`src/rtl/bnn_pkg.sv`:
```
// Shared definitions for the BNN controller instruction path.
//   OPC_HALT / OPC_MSB / OPC_LSB : HALT opcode and where the opcode sits in an instruction
//   *_DEF                        : default widths and buffer depth for the fetch unit
//   fetch_state_t                : instruction sequencer states
//   is_halt()                    : opcode test on a 16-bit instruction word
package bnn_pkg;

  localparam int INST_W_DEF     = 16;
  localparam int ADDR_W_DEF     = 16;
  localparam int FIFO_DEPTH_DEF = 4;

  localparam int         OPC_MSB  = 15;
  localparam int         OPC_LSB  = 11;
  localparam logic [4:0] OPC_HALT = 5'b11111;

  typedef enum logic [1:0] {
    IDLE  = 2'd0,
    RUN   = 2'd1,
    DRAIN = 2'd2
  } fetch_state_t;

  function automatic logic is_halt(input logic [15:0] word);
    return word[OPC_MSB:OPC_LSB] == OPC_HALT;
  endfunction

endpackage

```
`src/rtl/bnn_inst_fifo.sv`:
```
// Synchronous instruction buffer holding {pc, inst} entries.
//   clk, rst   : clock, asynchronous active-low reset
//   push/data  : write an entry at the tail (caller guarantees room, or a pop in the same cycle)
//   pop        : drop the head entry (caller only pops when valid)
//   flush      : empty the buffer; takes priority over push and pop
//   head/valid : head entry, read straight from the storage registers
//   count      : number of stored entries (0..DEPTH)
module bnn_inst_fifo #(
  parameter int W     = 32,
  parameter int DEPTH = 4
) (
  input  logic                     clk,
  input  logic                     rst,
  input  logic                     push,
  input  logic [W-1:0]             push_data,
  input  logic                     pop,
  input  logic                     flush,
  output logic [W-1:0]             head,
  output logic                     valid,
  output logic [$clog2(DEPTH):0]   count
);

  localparam int PW = $clog2(DEPTH);
  localparam int CW = PW + 1;

  logic [W-1:0]  mem [DEPTH];
  logic [PW-1:0] rd_ptr;
  logic [PW-1:0] wr_ptr;
  logic [CW-1:0] cnt;

  always_ff @(posedge clk or negedge rst) begin
    if (!rst) begin
      rd_ptr <= '0;
      wr_ptr <= '0;
      cnt    <= '0;
      for (int i = 0; i < DEPTH; i++) mem[i] <= '0;
    end else if (flush) begin
      rd_ptr <= '0;
      wr_ptr <= '0;
      cnt    <= '0;
    end else begin
      // Full buffer with push and pop together: the head is read before the
      // edge and the tail slot (same index) is overwritten at the edge.
      if (push) begin
        mem[wr_ptr] <= push_data;
        wr_ptr      <= wr_ptr + PW'(1);
      end
      if (pop) rd_ptr <= rd_ptr + PW'(1);
      cnt <= cnt + CW'(push) - CW'(pop);
    end
  end

  assign head  = mem[rd_ptr];
  assign valid = (cnt != '0);
  assign count = cnt;

endmodule

```
`src/rtl/bnn_inst_fetch.sv`:
```
// Instruction sequencer: fetches instructions from the instruction SRAM,
// buffers them and presents them to the decoder.
//   clk, rst              : clock, asynchronous active-low reset
//   start, start_pc       : begin fetching at start_pc (ignored while busy / in the done cycle)
//   busy, done            : run in progress; one-cycle pulse when HALT reached and buffer drained
//   isram_en/addr/rdata   : SRAM read port, rdata valid one cycle after isram_en
//   inst_valid/inst/pc    : buffer head offered to the decoder
//   inst_ready            : decoder accepts the head
//   redirect, redirect_pc : decoder took a JUMP; flush and refetch from redirect_pc
//   state                 : current sequencer state (debug)
//
// Handshake: an instruction transfers on a cycle where inst_valid & inst_ready
// are both high. While inst_valid is high and inst_ready low, inst and inst_pc
// hold. The transfer in a redirect cycle is the JUMP itself and counts as done.
module bnn_inst_fetch
  import bnn_pkg::*;
#(
  parameter int ADDR_W     = ADDR_W_DEF,
  parameter int INST_W     = INST_W_DEF,
  parameter int FIFO_DEPTH = FIFO_DEPTH_DEF
) (
  input  logic              clk,
  input  logic              rst,
  input  logic              start,
  input  logic [ADDR_W-1:0] start_pc,
  output logic              busy,
  output logic              done,
  output logic              isram_en,
  output logic [ADDR_W-1:0] isram_addr,
  input  logic [INST_W-1:0] isram_rdata,
  output logic              inst_valid,
  output logic [INST_W-1:0] inst,
  output logic [ADDR_W-1:0] inst_pc,
  input  logic              inst_ready,
  input  logic              redirect,
  input  logic [ADDR_W-1:0] redirect_pc,
  output fetch_state_t      state
);

  localparam int CW = $clog2(FIFO_DEPTH) + 1;

  logic [ADDR_W-1:0]        fetch_pc;
  logic [ADDR_W-1:0]        resp_pc;   // address of the response due this cycle
  logic [CW-1:0]            inflight;  // 0 or 1 outstanding SRAM read
  logic [CW-1:0]            count;
  logic [ADDR_W+INST_W-1:0] head;

  logic         pop;
  logic         redir_act;
  logic         resp_live;
  logic         resp_halt;
  logic         push;
  logic         halt_hit;
  logic         issue;
  logic [CW:0]  occupancy;

  assign pop       = inst_valid & inst_ready;
  assign redir_act = redirect & (state != IDLE);

  // A response is only used in RUN and when no redirect kills it; anything
  // arriving in DRAIN belongs to addresses past the HALT.
  assign resp_live = (inflight != '0) && (state == RUN) && !redir_act;
  assign resp_halt = is_halt(isram_rdata[15:0]);
  assign push      = resp_live && !resp_halt;
  assign halt_hit  = resp_live && resp_halt;

  // Entries that will occupy the buffer after this edge if nothing new is issued.
  assign occupancy = {1'b0, count} + {1'b0, inflight} - {{CW{1'b0}}, pop};

  assign issue = (state == RUN) && !redir_act && !halt_hit &&
                 (occupancy < (CW+1)'(FIFO_DEPTH));

  assign isram_en   = issue;
  assign isram_addr = fetch_pc;

  bnn_inst_fifo #(
    .W     (ADDR_W + INST_W),
    .DEPTH (FIFO_DEPTH)
  ) u_fifo (
    .clk       (clk),
    .rst       (rst),
    .push      (push),
    .push_data ({resp_pc, isram_rdata}),
    .pop       (pop),
    .flush     (redir_act),
    .head      (head),
    .valid     (inst_valid),
    .count     (count)
  );

  assign {inst_pc, inst} = head;

  always_ff @(posedge clk or negedge rst) begin
    if (!rst) begin
      state    <= IDLE;
      fetch_pc <= '0;
      resp_pc  <= '0;
      inflight <= '0;
      busy     <= 1'b0;
      done     <= 1'b0;
    end else begin
      done     <= 1'b0;
      inflight <= issue ? CW'(1) : '0;
      if (issue) begin
        resp_pc  <= fetch_pc;
        fetch_pc <= fetch_pc + ADDR_W'(1);  // wraps at the top of the address space
      end
      case (state)
        IDLE: begin
          // done is high in the cycle after the run ended; a start there is dropped.
          if (start && !done) begin
            state    <= RUN;
            fetch_pc <= start_pc;
            busy     <= 1'b1;
          end
        end
        RUN: begin
          if (redir_act)     fetch_pc <= redirect_pc;
          else if (halt_hit) state    <= DRAIN;
        end
        DRAIN: begin
          if (redir_act) begin
            state    <= RUN;
            fetch_pc <= redirect_pc;
          end else if ((count == '0) && (inflight == '0)) begin
            state <= IDLE;
            busy  <= 1'b0;
            done  <= 1'b1;
          end
        end
        default: state <= IDLE;
      endcase
    end
  end

endmodule

```
`config.mk`:
```
export PLATFORM = asap7
export DESIGN_NAME = bnn_inst_fetch
export DESIGN_NICKNAME = d
export VERILOG_FILES = /design/src/rtl/bnn_pkg.sv /design/src/rtl/bnn_inst_fifo.sv /design/src/rtl/bnn_inst_fetch.sv
export SDC_FILE = /design/constraint.sdc
export NUM_CORES = 1
export LEC_CHECK = 0
export BUFFER_PORTS_ARGS = -buffer_cell BUFx2_ASAP7_75t_R
export CAP_MARGIN = 30
export CORE_UTILIZATION = 55
export CORNER = TC
export DETAILED_ROUTE_END_ITERATION = 10
export PLACE_DENSITY_LB_ADDON = 0.12
export SYNTH_ARGS = -nofsm -noshare
export SYNTH_HDL_FRONTEND = slang
export SYNTH_SLANG_ARGS = --single-unit
export TNS_END_PERCENT = 50
```
`constraint.sdc`:
```
# times in ps, capacitances in fF
create_clock -name clk -period 409 [get_ports clk]
set_input_delay 81.8 -clock clk [delete_from_list [all_inputs] [get_ports clk]]
set_output_delay 81.8 -clock clk [all_outputs]
set_load 2 [all_outputs]
```
`asap7_excerpts/config.mk`:
```
# From asap7/config.mk (excerpt)
# The design's config.mk overrides what is set with ?=.
export DONT_USE_CELLS          = *x1p*_ASAP7* *xp*_ASAP7*
export DONT_USE_CELLS          += SDF* ICG*
export MIN_ROUTING_LAYER       ?= M2
export MIN_CLK_ROUTING_LAYER   ?= M4
export MAX_ROUTING_LAYER       ?= M7
```
`asap7_excerpts/tech.lef`:
```
# From asap7/lef/asap7_tech_1x_201209.lef (excerpt)
LAYER M2
  TYPE ROUTING ;
  DIRECTION HORIZONTAL ;
  WIDTH 0.018 ;
  PITCH 0.045 0.036 ;
END M2
LAYER M3
  TYPE ROUTING ;
  DIRECTION VERTICAL ;
  PITCH 0.036 ;
  WIDTH 0.018 ;
END M3
LAYER M4
  TYPE ROUTING ;
  DIRECTION HORIZONTAL ;
  PITCH 0.048 ;
  WIDTH 0.024 ;
END M4
LAYER M5
  TYPE ROUTING ;
  DIRECTION VERTICAL ;
  PITCH 0.048 ;
  WIDTH 0.024 ;
END M5
LAYER M6
  TYPE ROUTING ;
  DIRECTION HORIZONTAL ;
  PITCH 0.064 ;
  WIDTH 0.032 ;
END M6
LAYER M7
  TYPE ROUTING ;
  DIRECTION VERTICAL ;
  PITCH 0.064 ;
  WIDTH 0.032 ;
  TYPE ROUTING ;
  DIRECTION VERTICAL ;
END M7
# From asap7/lef/asap7sc7p5t_28_R_1x_220121a.lef (excerpt)
SITE asap7sc7p5t
  CLASS CORE ;
  SIZE 0.054 BY 0.270 ;
END asap7sc7p5t
```
`asap7_excerpts/setRC.tcl`:
```
# From asap7/setRC.tcl (excerpt)
# Resistance in kohm and capacitance in fF, per um of wire. Final timing uses extracted values instead.
set_layer_rc -layer M2 -resistance 4.62311E-02 -capacitance 1.84542E-01
set_layer_rc -layer M3 -resistance 3.63251E-02 -capacitance 1.53955E-01
set_layer_rc -layer M4 -resistance 2.03083E-02 -capacitance 1.89434E-01
set_layer_rc -layer M5 -resistance 1.93005E-02 -capacitance 1.71593E-01
set_layer_rc -layer M6 -resistance 1.18619E-02 -capacitance 1.76146E-01
set_layer_rc -layer M7 -resistance 1.25311E-02 -capacitance 1.47030E-01
set_wire_rc -signal -resistance 3.23151E-02 -capacitance 1.73323E-01
set_wire_rc -clock -resistance 5.13971E-02 -capacitance 1.44549E-01
```
`asap7_excerpts/cells.lib`:
```
/* An excerpt, not the whole library; the values are those that the flow read. Cells: for some kinds
   of gate, the type with the most total area after synthesis (run 1). Some cells of the worst setup
   path after layout (run 1) are included. Delay tables are given for some arcs of that path. Where
   several tables fit an arc's edges, the slowest sets its delay; tables that set no delay on this
   path are left out. All files have the units and conditions of the first. Everything else is left
   out. */
/* asap7/lib/NLDM/asap7sc7p5t_AO_RVT_TT_nldm_211120.lib.gz */
library (asap7sc7p5t_AO_RVT_TT_nldm_211120) {
  delay_model : table_lookup;
  capacitive_load_unit (1,ff);
  leakage_power_unit : "1pW";
  time_unit : "1ps";
  voltage_unit : "1V";
  nom_temperature : 25;
  nom_voltage : 0.7;
  operating_conditions (PVT_0P7V_25C) {
    process : 1;
    temperature : 25;
    voltage : 0.7;
  }
  cell (AO21x1_ASAP7_75t_R) {
    area : 0.08748;
    leakage_power () {
      value : 121.333;
    }
    pin (Y) {
      direction : output;
      function : "(A1 * A2) + (B)";
    }
    pin (A1) {
      direction : input;
      capacitance : 0.556025;
      rise_capacitance : 0.556025;
      fall_capacitance : 0.547479;
    }
    pin (A2) {
      direction : input;
      capacitance : 0.57002;
      rise_capacitance : 0.57002;
      fall_capacitance : 0.56961;
    }
    pin (B) {
      direction : input;
      capacitance : 0.570737;
      rise_capacitance : 0.56451;
      fall_capacitance : 0.570737;
    }
  }
}
/* asap7/lib/NLDM/asap7sc7p5t_OA_RVT_TT_nldm_211120.lib.gz */
library (asap7sc7p5t_OA_RVT_TT_nldm_211120) {
  lu_table_template (delay_template_7x7_x1) {
    variable_1 : input_net_transition;
    variable_2 : total_output_net_capacitance;
  }
  cell (OA211x2_ASAP7_75t_R) {
    area : 0.11664;
    pin (Y) {
      direction : output;
      function : "(A1 * B * C) + (A2 * B * C)";
      timing () {
        related_pin : "B";
        timing_sense : positive_unate;
        timing_type : combinational;
        when : "(A1 * A2 * C)";
        cell_fall (delay_template_7x7_x1) {
          index_1 ("5, 10, 20, 40, 80, 160, 320");
          index_2 ("1.44, 2.88, 5.76, 11.52, 23.04, 46.08, 92.16");
          values ( \
            "35.09, 39.0991, 45.5272, 56.2338, 75.6081, 113.393, 188.486", \
            "36.8354, 40.8781, 47.2683, 57.9714, 77.4708, 115.231, 190.341", \
            "40.1358, 44.159, 50.5925, 61.3056, 80.8182, 118.601, 193.693", \
            "47.7278, 51.6978, 58.1822, 68.9126, 88.4301, 126.244, 201.343", \
            "61.6576, 65.7377, 72.195, 82.9658, 102.491, 140.269, 215.308", \
            "82.877, 87.5061, 94.5731, 105.796, 125.486, 163.275, 238.28", \
            "113.474, 118.779, 126.622, 138.773, 158.961, 196.839, 271.905" \
          );
        }
      }
    }
    pin (A1) {
      direction : input;
      capacitance : 0.488092;
      rise_capacitance : 0.483123;
      fall_capacitance : 0.488092;
    }
    pin (A2) {
      direction : input;
      capacitance : 0.516908;
      rise_capacitance : 0.516651;
      fall_capacitance : 0.516908;
    }
    pin (B) {
      direction : input;
      capacitance : 0.393812;
      rise_capacitance : 0.393812;
      fall_capacitance : 0.387549;
    }
    pin (C) {
      direction : input;
      capacitance : 0.404454;
      rise_capacitance : 0.404454;
      fall_capacitance : 0.395856;
    }
  }
}
/* asap7/lib/NLDM/asap7sc7p5t_SEQ_RVT_TT_nldm_220123.lib */
library (asap7sc7p5t_SEQ_RVT_TT_nldm_220123) {
  lu_table_template (delay_template_7x7) {
    variable_1 : input_net_transition;
    variable_2 : total_output_net_capacitance;
  }
  cell (DFFASRHQNx1_ASAP7_75t_R) {
    area : 0.37908;
    leakage_power () {
      value : 288.555;
    }
    pin (QN) {
      direction : output;
      function : "IQN";
      timing () {
        related_pin : "CLK";
        timing_sense : non_unate;
        timing_type : rising_edge;
        cell_rise (delay_template_7x7) {
          index_1 ("5, 10, 20, 40, 80, 160, 320");
          index_2 ("0.72, 1.44, 2.88, 5.76, 11.52, 23.04, 46.08");
          values ( \
            "51.286, 56.4726, 65.0016, 79.1087, 103.387, 149.391, 240.437", \
            "53.0107, 58.1956, 66.7304, 80.8384, 105.117, 151.12, 242.151", \
            "56.3661, 61.5683, 70.0939, 84.197, 108.496, 154.343, 245.679", \
            "61.9452, 67.1315, 75.668, 89.7751, 114.05, 160.054, 251.087", \
            "69.8395, 75.034, 83.5705, 97.6775, 121.97, 167.944, 259.157", \
            "80.5917, 85.7686, 94.3048, 108.414, 132.658, 178.637, 269.669", \
            "94.6007, 99.7828, 108.309, 122.414, 146.703, 192.672, 283.54" \
          );
        }
      }
    }
    pin (CLK) {
      direction : input;
      capacitance : 0.462899;
      rise_capacitance : 0.462899;
      fall_capacitance : 0.461096;
    }
    pin (D) {
      direction : input;
      capacitance : 0.561679;
      rise_capacitance : 0.561679;
      fall_capacitance : 0.558755;
    }
    pin (RESETN) {
      direction : input;
      capacitance : 0.73979;
      rise_capacitance : 0.73979;
      fall_capacitance : 0.737324;
    }
    pin (SETN) {
      direction : input;
      capacitance : 1.07945;
      rise_capacitance : 1.07724;
      fall_capacitance : 1.07945;
    }
    ff (IQN,IQNN) {
      clear : "!SETN";
      clocked_on : "CLK";
      next_state : "!D";
      preset : "!RESETN";
    }
  }
}
/* asap7/lib/NLDM/asap7sc7p5t_SIMPLE_RVT_TT_nldm_211120.lib.gz */
library (asap7sc7p5t_SIMPLE_RVT_TT_nldm_211120) {
  lu_table_template (delay_template_7x7_x1) {
    variable_1 : input_net_transition;
    variable_2 : total_output_net_capacitance;
  }
  cell (AND2x2_ASAP7_75t_R) {
    area : 0.08748;
    leakage_power () {
      value : 149.786;
    }
    pin (Y) {
      direction : output;
      function : "(A * B)";
    }
    pin (A) {
      direction : input;
      capacitance : 0.483326;
      rise_capacitance : 0.483326;
      fall_capacitance : 0.470103;
    }
    pin (B) {
      direction : input;
      capacitance : 0.526322;
      rise_capacitance : 0.526025;
      fall_capacitance : 0.526322;
    }
  }
  cell (NAND2x1_ASAP7_75t_R) {
    area : 0.08748;
    leakage_power () {
      value : 91.2355;
    }
    pin (Y) {
      direction : output;
      function : "(!A) + (!B)";
      timing () {
        related_pin : "B";
        timing_sense : negative_unate;
        timing_type : combinational;
        cell_fall (delay_template_7x7_x1) {
          index_1 ("5, 10, 20, 40, 80, 160, 320");
          index_2 ("0.72, 1.44, 2.88, 5.76, 11.52, 23.04, 46.08");
          values ( \
            "6.5223, 8.65977, 12.8212, 21.0656, 37.5115, 70.413, 136.198", \
            "8.14373, 10.2745, 14.4145, 22.6994, 39.1016, 72.107, 137.834", \
            "10.2158, 13.1088, 17.7457, 25.9856, 42.3784, 75.3163, 141.036", \
            "12.9037, 16.8992, 23.1671, 32.7547, 49.335, 82.1571, 147.899", \
            "15.9811, 21.3879, 30.0204, 43.0511, 62.8081, 95.4389, 161.352", \
            "19.2702, 26.6206, 38.4652, 56.308, 82.4591, 122.475, 188.335", \
            "21.6028, 31.7518, 47.6553, 72.2157, 108.6, 161.703, 241.635" \
          );
        }
      }
    }
    pin (A) {
      direction : input;
      capacitance : 0.990183;
      rise_capacitance : 0.990183;
      fall_capacitance : 0.953971;
    }
    pin (B) {
      direction : input;
      capacitance : 0.990331;
      rise_capacitance : 0.988843;
      fall_capacitance : 0.990331;
    }
  }
}
```
---- After elaboration in Yosys (flattened, before gate mapping) ----
Index checks and enable logic that the tools add are counted.
cells by class
  bitwise gates (word level) .............. 5
  equality and inequality tests ........... 9
  mux-type cells .......................... 29
  add/subtract/negate cells ............... 7
  reduce and logical (&&, ||, !) cells .... 27
  magnitude comparators ................... 4
operators by type and width
  cell                                                         count
  bitwise mux 128 bit                                          1
  2-to-1 mux 32 bit                                            3
  binary-select mux 32 bit (select 2 bit)                      1
  demux 32 bit (select 2 bit)                                  1
  2-to-1 mux 16 bit                                            3
  one-hot mux 16 bit (2 select lines)                          1
  2-to-1 mux 2 bit                                             9
  adder 16 x 1 -> 16 bit (second input constant)               1
  logical AND 1 bit                                            10
  != test 2 bit (second input constant)                        5
  AND reduction 4 bit                                          2
  nonzero test 2 bit                                           4
  2-to-1 mux 1 bit                                             7
  >= comparator 3 bit (second input constant)                  2
  zero test 3 bit                                              2
  inverter 2 -> 3 bit                                          2
  one-hot mux 2 bit (3 select lines)                           1
  nonzero test 3 bit                                           2
  equality test 5 bit (second input constant)                  1
  adder 2 x 1 -> 2 bit (second input constant)                 2
  adder 3 x 1 -> 4 bit                                         1
  zero test 1 bit                                              4
  less-than comparator 4 x 3 -> 1 bit (second input constant)  1
  subtractor 4 x 1 -> 4 bit                                    1
  other kinds (13)                                             14
word-level totals
  logic and storage cells ................. 94
  output and inout bits ................... 54
  input bits .............................. 53
  register bits ........................... 172

---- Depth between registers and ports, before layout ----
Gate-level depths: netlist (run 1).
  depth after elaboration ................. 11
  gate-level depth with buffers ........... 10

---- Hierarchy ----
A second synthesis (run 1) with hierarchy kept.
unflattened totals
  cells, all modules ...................... 1043
  area total of the unflattened synthesis .. 141.951 um^2
modules (own cells, without submodules)
  module          sequential area each (um^2)  area an instance (um^2)  instances  cells an instance
  bnn_inst_fifo   51.176                       108.329                  1          792
  bnn_inst_fetch  14.026                       33.621                   1          251

---- Worst setup path before layout (run 1) ----
Ideal clock, no wire load.
  path type ............................... input port to flip-flop
  start ................................... input port redirect
  end ..................................... register u_fifo.cnt[2], in the netlist u_fifo.count[2]
  data required time ...................... 390.2 ps
  path slack .............................. 42.0 ps
  library setup time ...................... 18.8 ps
  cell stages on the path ................. 10
  arrival time ............................ 348.3 ps
  path buffers ............................ 2
  cells stage by stage .................... BUFx2 -> OR3x1 -> OR3x1 -> BUFx3 -> INVx1 -> OAI21x1 -> FAx1 -> XNOR2x2 -> XNOR2x2 -> AND2x2
on the way
  longest elaborated chain between the ends .. 7
ends and longest elaborated chain
  what                       line                  source
  start: declaration         bnn_inst_fetch.sv:35  input logic redirect,
  AND 1 bit (*)              bnn_inst_fetch.sv:58  assign redir_act = redirect & (state != IDLE);
  zero test 1 bit            bnn_inst_fetch.sv:62  assign resp_live = (inflight != '0) && (state == RUN) && !redir_act;
  logical AND 1 bit          bnn_inst_fetch.sv:62
  logical AND 1 bit          bnn_inst_fetch.sv:64  assign push = resp_live && !resp_halt;
  adder 3 x 1 -> 3 bit       bnn_inst_fifo.sv:49   cnt <= cnt + CW'(push) - CW'(pop);
  subtractor 3 x 1 -> 3 bit  bnn_inst_fifo.sv:49
  2-to-1 mux 3 bit (*)       bnn_inst_fifo.sv:37   end else if (flush) begin
  end signal: assignment     bnn_inst_fifo.sv:49
  end: declaration           bnn_inst_fifo.sv:29   logic [CW-1:0] cnt;
Mark *: on every way between the ends. The rest lies on a longest branch, timed or not.
A chain may end at the register's enable or synchronous reset.

---- Worst setup path after layout (run 1) ----
  start ................................... register u_fifo.rd_ptr[0]
  end ..................................... output port inst_pc[15]
on the way
  longest elaborated chain between the ends .. 4
ends and longest elaborated chain
  what                                                   line                  source
  start: declaration                                     bnn_inst_fifo.sv:27   logic [PW-1:0] rd_ptr;
  start signal: assignment                               bnn_inst_fifo.sv:48   if (pop) rd_ptr <= rd_ptr + PW'(1);
  inverter 2 -> 3 bit (not written as such)              bnn_inst_fifo.sv:53   assign head = mem[rd_ptr];
  binary-select mux 32 bit (select 2 bit)                bnn_inst_fifo.sv:53
  2-to-1 mux 32 bit (not written as such) (2 in series)  bnn_inst_fifo.sv:53
  end: declaration                                       bnn_inst_fetch.sv:33  output logic [ADDR_W-1:0] inst_pc,
Every way passes these cells. The select of a mux whose other input is x is not followed.

---- Use of the excerpt's cells after synthesis (run 1) ----
instances and area
  cell type                      count  area of all instances (um^2)
  DFFASRHQNx1                    172    65.202
  AO21x1                         123    10.760
  AND2x2                         75     6.561
  NAND2x1                        72     6.299
  OA211x2                        41     4.782
  types not in the excerpt (29)  444    39.512
  all cells                      927    133.115

---- Slew, load and delay along the final worst setup path (run 1) ----
With extracted wires. A load is pins plus wire; the timer also models wire resistance, so a delay can differ from the table's value at that load.
start of the path
  path type ............................... flip-flop to output port
  clock arrival at the launching flip-flop .. 84.3 ps
arcs
  cell type    pins       edge in and out  wire delay to the input (ps)  input transition (ps)  fanout  load (fF)  cell delay (ps)  arrival at the output (ps)
  DFFASRHQNx1  CLK -> QN  rise -> rise     0.0                           16.3                   1       1.32       59.4             143.7
  BUFx6f       A -> Y     rise -> rise     0.1                           25.0                   3       6.44       23.6             167.4
  BUFx16f      A -> Y     rise -> rise     0.9                           14.6                   56      55.98      27.6             195.9
  NAND2x1      B -> Y     rise -> fall     19.8                          74.1                   1       0.47       13.7             229.4
  OA211x2      B -> Y     fall -> fall     0.0                           17.5                   1       0.71       37.3             266.8
  AO21x1       B -> Y     fall -> fall     0.1                           12.9                   1       1.22       24.9             291.7
  BUFx2        A -> Y     fall -> fall     0.2                           14.8                   1       2.13       23.3             315.1
at the end point
  arrival time ............................ 315.3 ps
  data required time ...................... 327.2 ps
  path slack .............................. 11.9 ps

==> reports/metrics.cfg, run 1 <==
[timing]
postLayoutSetupSlackWorst_ps=11.9
min_period_over_period_pct=97.1
timing.final.setup_violations=0
fin_skew_ps=5.96
timing.fmax_mhz=2520
worstMarginPinSlew_ps=203
slew_headroom_pct=36.7
min_period_ps=397
holdWs_ps=17.3
fin_tns_setup_ps=0
final-max-slew-violation-count=0
finalHoldViolCount=0

[global_route]
grt_max_degree=113
grt_most_used_layer=M2
grt_first_pass_wirelength_um=4260
grtUsagem3_pct=20.5
total_global_route_track_usage_pct=10.7
global_route.usage.m4_pct=2.99
grt_overflow=0
grt_pass1_vias=8452
globalRoutem2Util_pct=26.9

[layout]
final-instance-count-excl-fill=1310
diodes=0
drive_gt1_share_pct=30.9
areaGrowthSynthToFinish_pct=17.0
finish.utilization_pct=65.3
mostFrequentLayoutCells=DFFASRHQNx1_ASAP7_75t_R (172), TIEHIx1_ASAP7_75t_R (172), AO21x1_ASAP7_75t_R (123)
number_of_nets_at_the_end_of_the_flow=1238

[flow_run]
max_cap_viol_count=0

[route]
totalWireLength_um=2720
vias=9395
final_antenna_net_count=0
drtPass1Iterations=4
post_drt_wl_per_cell_um=2.07
initialDrtViolationCount=182
remaining_drc_errors=0
vias_per_cell=7.17

[power_and_ir_drop]
clock_power_share_pct=18.8
swShare_pct=35.9
power_frac_comb_pct=41.9
cellInternalPower_w=0.00143
switchingPower_w=0.000802
ir_drop_mv=6.40
power_density_nw_per_um2=14400
seq_power_share_pct=39.3
cellLeakagePower_nw=115

[die]
start_util_pct=55.8
row_count=57
die_area_um2=308
die_height_um=17.6
floorplan.core_area_um2=239
pin_count=107
die_w_um=17.6

[clock_network]
cts_max_level=4
cts_made_buffers=17
number_of_buffers_added_to_fix_hold_violations_after_cts=0
tritoncts=done
max-clock-path-buffers=2
cts.sink_count=172
clkTransAtPathRegs_ps=17
clock_tree_root_buffer_cell=BUFx4_ASAP7_75t_R
insertion_delay_ps=85

[place]
io_buffer_count=106
detailedPlace.worstSlack_ps=24.6
gp_congestion=0.544
dp.final_hpwl_um=1800
placed_cells=1275

[logic_synthesis]
synthCells=927
ffs_latches_synth=172
synthesis.area_um2=133
synthesis.yosys.warnings=1
syn_area_per_cell_um2=0.144
seq_area_frac_synth_pct=49.0
synth_unique_cells=34

[setup_path]
critical_path_max_stage_delay_ps=59
cell_chain_critical_path=BUFx6f -> BUFx16f -> NAND2x1 -> OA211x2 -> AO21x1 -> BUFx2
timing.setup.critical_path_class=flop to output port
startpoint_class_of_the_critical_path=flop
worst_setup_path_end_kind=output port
worst_ep_arrival_time_ps=315
critPathBufInv=3
worst_ep_required_time_ps=327
path_max_fanout=56
cp_top_family=buffers and inverters
critPathSlowestCell=DFFASRHQNx1_ASAP7_75t_R

[min_path]
timing.hold.worst.class=primary input to async pin

[outcome]
status=finished clean

==> state kept, by name, indices dropped and copies added, names as in the netlist <==
name	cells
busy	1
done	1
inflight	1
isram_addr	16
resp_pc	16
state	2
u_fifo.count	3
u_fifo.mem	128
u_fifo.rd_ptr	2
u_fifo.wr_ptr	2
==> per-layer routing <==
| layer | up-vias | wire (um) |
|---|---|---|
| M1 | 3457 | - |
| M2 | 5192 | 1010 |
| M3 | 673 | 1300 |
| M4 | 73 | 338 |
| M5 | 0 | 63 |
| M6 | 0 | 0 |
| M7 | - | 0 |
==> worst paths after layout <==
| path | start | end | slack [ps] | cells after the start |
|---|---|---|---|---|
| max | u_fifo.rd_ptr[0]$_DFFE_PN0P_ | inst_pc[15] | 12 | 6 |
| min | rst | u_fifo.mem[102]$_DFFE_PN0P_ | 17 | 1 |
| max reg2reg | isram_addr[0]$_DFF_PN0_ | isram_addr[13]$_DFF_PN0_ | 48 | 6 |
| min reg2reg | u_fifo.mem[92]$_DFFE_PN0P_ | u_fifo.mem[92]$_DFFE_PN0P_ | 57 | 1 |
| max in group asynchronous | rst | u_fifo.mem[50]$_DFFE_PN0P_ | 242 | 2 |
| min in group clk | isram_rdata[5] | u_fifo.mem[101]$_DFFE_PN0P_ | 21 | 2 |
==> cells by family (layout without fill, tap and decap cells) <==
| logic type | count (synthesis) | in the layout | share of synthesized area, % |
|---|---|---|---|
| DFF | 172 | 172 | 49.0 |
| other | 1 | 172 | 0.0329 |
| AOI/OAI and AO/OA | 306 | 306 | 24.0 |
| adders and majority gates | 1 | 1 | 0.153 |
| buffers and inverters | 152 | 250 | 6.65 |
| xor gates and xnor gates | 7 | 7 | 0.843 |
| and+or+nand+nor | 288 | 288 | 19.3 |
==> Yosys cell counts (all sizes together) <==
cell type | number | share of area [%]
DFFASRHQN | 172 | 49
AO21 | 123 | 8.1
INV | 84 | 2.8
AND2 | 75 | 4.9
NAND2 | 72 | 4.7
BUF | 68 | 3.9
NOR2 | 54 | 3.5
AOI21 | 52 | 4.6
OA21 | 49 | 3.8
OA211 | 41 | 3.6
AND3 | 29 | 1.9
OAI21 | 22 | 1.9
OR2 | 22 | 1.4
OR3 | 17 | 1.1
AO221 | 11 | 1.2
OR5 | 7 | 0.62
OR4 | 6 | 0.46
XNOR2 | 6 | 0.72
AO32 | 4 | 0.35
AND5 | 3 | 0.26
AND4 | 2 | 0.15
AO222 | 2 | 0.26
AOI211 | 1 | 0.13
AOI221 | 1 | 0.15
FA | 1 | 0.15
NOR3 | 1 | 0.12
TIEHI | 1 | 0.033
XOR2 | 1 | 0.12
==> final cells by class <==
class | instances | area [um^2]
Fill cell | 1264 | 82.8
Sequential cell | 172 | 65.2
Tap cell | 114 | 3.32
Multi-Input combinational cell | 602 | 59.0
Clock buffer | 24 | 4.48
Inverter | 84 | 3.76
Tie cell | 172 | 7.52
Clock inverter | 7 | 0.642
Timing Repair Buffer | 135 | 11.8
==> repair_timing <==
| action | CTS | global route |
|---|---|---|
| setup buffers | 0 | 3 |
| pin swaps | 0 | 0 |
| setup endpoints to repair | 1 | 33 |
| resized for setup | 1 | 8 |
| gates cloned | 0 | 1 |
==> power groups by stage <==
stage               Combinational (W)  Clock (W)  Sequential, W
floorplan                    0.000743          0       0.000862
global placement             0.000909          0       0.000886
detailed placement           0.000916          0       0.000888
CTS                          0.000920   0.000422       0.000877
global route                 0.000985   0.000436       0.000888
finish                       0.000937   0.000421       0.000877
==> metrics by stage <==
step	area [um^2]	total power, W
floorplan	141	0.00160
global placement	150	0.00179
detailed placement	150	0.00180
CTS	155	0.00222
global route	156	0.00231
finish	156	0.00223
Power figures use the tool's default switching activity.
==> run 2, diff against run 1 <==
Clock period 409 ps to 455 ps, I/O delays scaled along.
==> reports/metrics.cfg, run 2 (synthesis results as in run 1) <==
[outcome]
status=finished clean

[layout]
number_of_nets_at_the_end_of_the_flow=1233
post-route-cell-area_um2=155
drive_gt1_share_pct=30.5
areaGrowthSynthToFinish_pct=16.2
diodes=0
largest-register=u_fifo.mem
fillCellCount=1325
final-seq-area_um2=65.2
mostFrequentLayoutCells=DFFASRHQNx1_ASAP7_75t_R (172), TIEHIx1_ASAP7_75t_R (172), AO21x1_ASAP7_75t_R (123)
largest_register_ff_count=128
multiInputGateArea_um2=59.0
finish.utilization_pct=64.9

[clock_network]
max-clock-path-buffers=2
number_of_buffers_added_to_fix_hold_violations_after_cts=0
tritoncts=done
insertion_delay_ps=88
cts_max_level=4
cts.sink_count=172
post-cts-setup-buffers=0
cts_made_buffers=17
clock_tree_root_buffer_cell=BUFx4_ASAP7_75t_R
clkTransAtPathRegs_ps=18

[route]
final_antenna_net_count=0
wl_m4_um=330
vias=9464
remaining_drc_errors=0
vias_per_cell=7.25
post_drt_wl_per_cell_um=2.08
totalWireLength_um=2720
drtPass1Iterations=4
routed-wl-m3_um=1330
m2Wirelength_um=1000
initialDrtViolationCount=295
top_layer=M5

[setup_path]
worst_ep_arrival_time_ps=343
path_max_fanout=99
reg2reg_setup_slack_ps=67
critical_path_max_stage_delay_ps=66
r2r_start=state[0]$_DFFE_PN0P_
cell_chain_critical_path=BUFx8 -> NAND2x1 -> OA211x2 -> AO21x1 -> BUFx2
worst_setup_path_end_kind=output port
crit-reg2reg-capture=u_fifo.mem[97]$_DFFE_PN0P_
timing.setup.critical_path_class=flop to output port
worst_ep_required_time_ps=364
timing.reg2reg.worst_path_depth=6
startpoint_class_of_the_critical_path=flop
critPathSlowestCell=DFFASRHQNx1_ASAP7_75t_R

[global_route]
grt_overflow=0
grt_pass1_vias=8448
grt_max_degree=100
total_global_route_track_usage_pct=10.8
grt_first_pass_wirelength_um=4310

[power_and_ir_drop]
ir_drop_mv=4.16
switchingPower_w=0.000724
clock_power_share_pct=19.1
swShare_pct=36.4
seq_power_share_pct=39.7
cellLeakagePower_nw=112
power_density_nw_per_um2=12800
power_frac_comb_pct=41.2
cellInternalPower_w=0.00126

[place]
gp_congestion=0.561
io_buffer_count=106
dpl-instance-area_um2=149
dp.final_hpwl_um=1810
detailedPlace.worstSlack_ps=54.9

[min_path]
min_from=isram_rdata[0]
min_delay_worst_endpoint=u_fifo.mem[64]$_DFFE_PN0P_
count_of_cells_along_the_worst_hold_path=2
timing.hold.worst.class=primary input to flop

[timing]
worstMarginPinSlew_ps=188
min_period_ps=434
final-max-slew-violation-count=0
fin_tns_setup_ps=0
postLayoutSetupSlackWorst_ps=20.6
fin_skew_ps=8.38
grt_setup_unrepaired=false
timing.final.setup_violations=0
slew_headroom_pct=41.1
timing.fmax_mhz=2300
min_period_over_period_pct=95.5
finalHoldViolCount=0

[die]
start_util_pct=55.8
die_height_um=17.6
pin_count=107
row_count=57
floorplan.core_area_um2=239
die_area_um2=308
die_w_um=17.6

[flow_run]
max_cap_viol_count=0

## run 2: how the worst max path moves through the flow
stage / start / to / slack (ps) / cells after the start
3_3_place_gp: redirect / isram_en / 60 / 6
2_1_floorplan: redirect / u_fifo.count[2]$_DFF_PN0_ / 79 / 10
4_1_cts: state[1]$_DFFE_PN0P_ / isram_en / 9 / 5
3_5_place_dp: isram_rdata[11] / u_fifo.mem[122]$_DFFE_PN0P_ / 55 / 7
6_report: u_fifo.rd_ptr[0]$_DFFE_PN0P_ / inst_pc[6] / 21 / 5
5_1_grt: u_fifo.rd_ptr[0]$_DFFE_PN0P_ / inst_pc[8] / 8 / 5
## run 2: worst max-delay path: cells and delay by family, from the launching register on
kind / cells / cell delay (ps)
AOI/OAI and AO/OA: 2 / 62
buffers and inverters: 2 / 87
DFF: 1 / 66
and+or+nand+nor: 1 / 16
## run 2: cell type report
class / count / share of cell area [%]
sequential: 172 / 42.1
multi-input combinational: 602 / 38.1
timing repair buffer: 130 / 6.84
tie: 172 / 4.86
clock buffer: 22 / 2.71
inverter: 84 / 2.40
tap: 114 / 2.15
clock inverter: 10 / 0.754
## run 2: power groups by stage
stage / sequential [W] / combinational, W / clock, W
floorplan: 0.000775 / 0.000668 / 0
global placement: 0.000797 / 0.000815 / 0
detailed placement: 0.000799 / 0.000822 / 0
CTS: 0.000789 / 0.000824 / 0.000380
global route: 0.000798 / 0.000863 / 0.000394
finish: 0.000789 / 0.000820 / 0.000379
## run 2: repair_timing
action                     4_1_cts  5_1_grt
resized for setup                1        2
setup endpoints to repair       32       20
pin swaps                        0        5
## run 2: per-stage QoR
stage / hold WS [ps] / total power, W / std cells
3_3_place_gp: 57.1 / 0.00161 / 1274
2_1_floorplan: 55.5 / 0.00144 / 1098
3_5_place_dp: 57.6 / 0.00162 / 1274
5_1_grt: 25.8 / 0.00206 / 1306
4_1_cts: 28.5 / 0.00199 / 1306
6_report: 28.8 / 0.00199 / 1306
## run 2: layer usage
layer	global-route usage (%)	vias up
M1	-	3448
M2	26.8	5287
M5	2.18	0
M6	0	0
M4	3.21	66
M3	21.2	663
M7	0	-
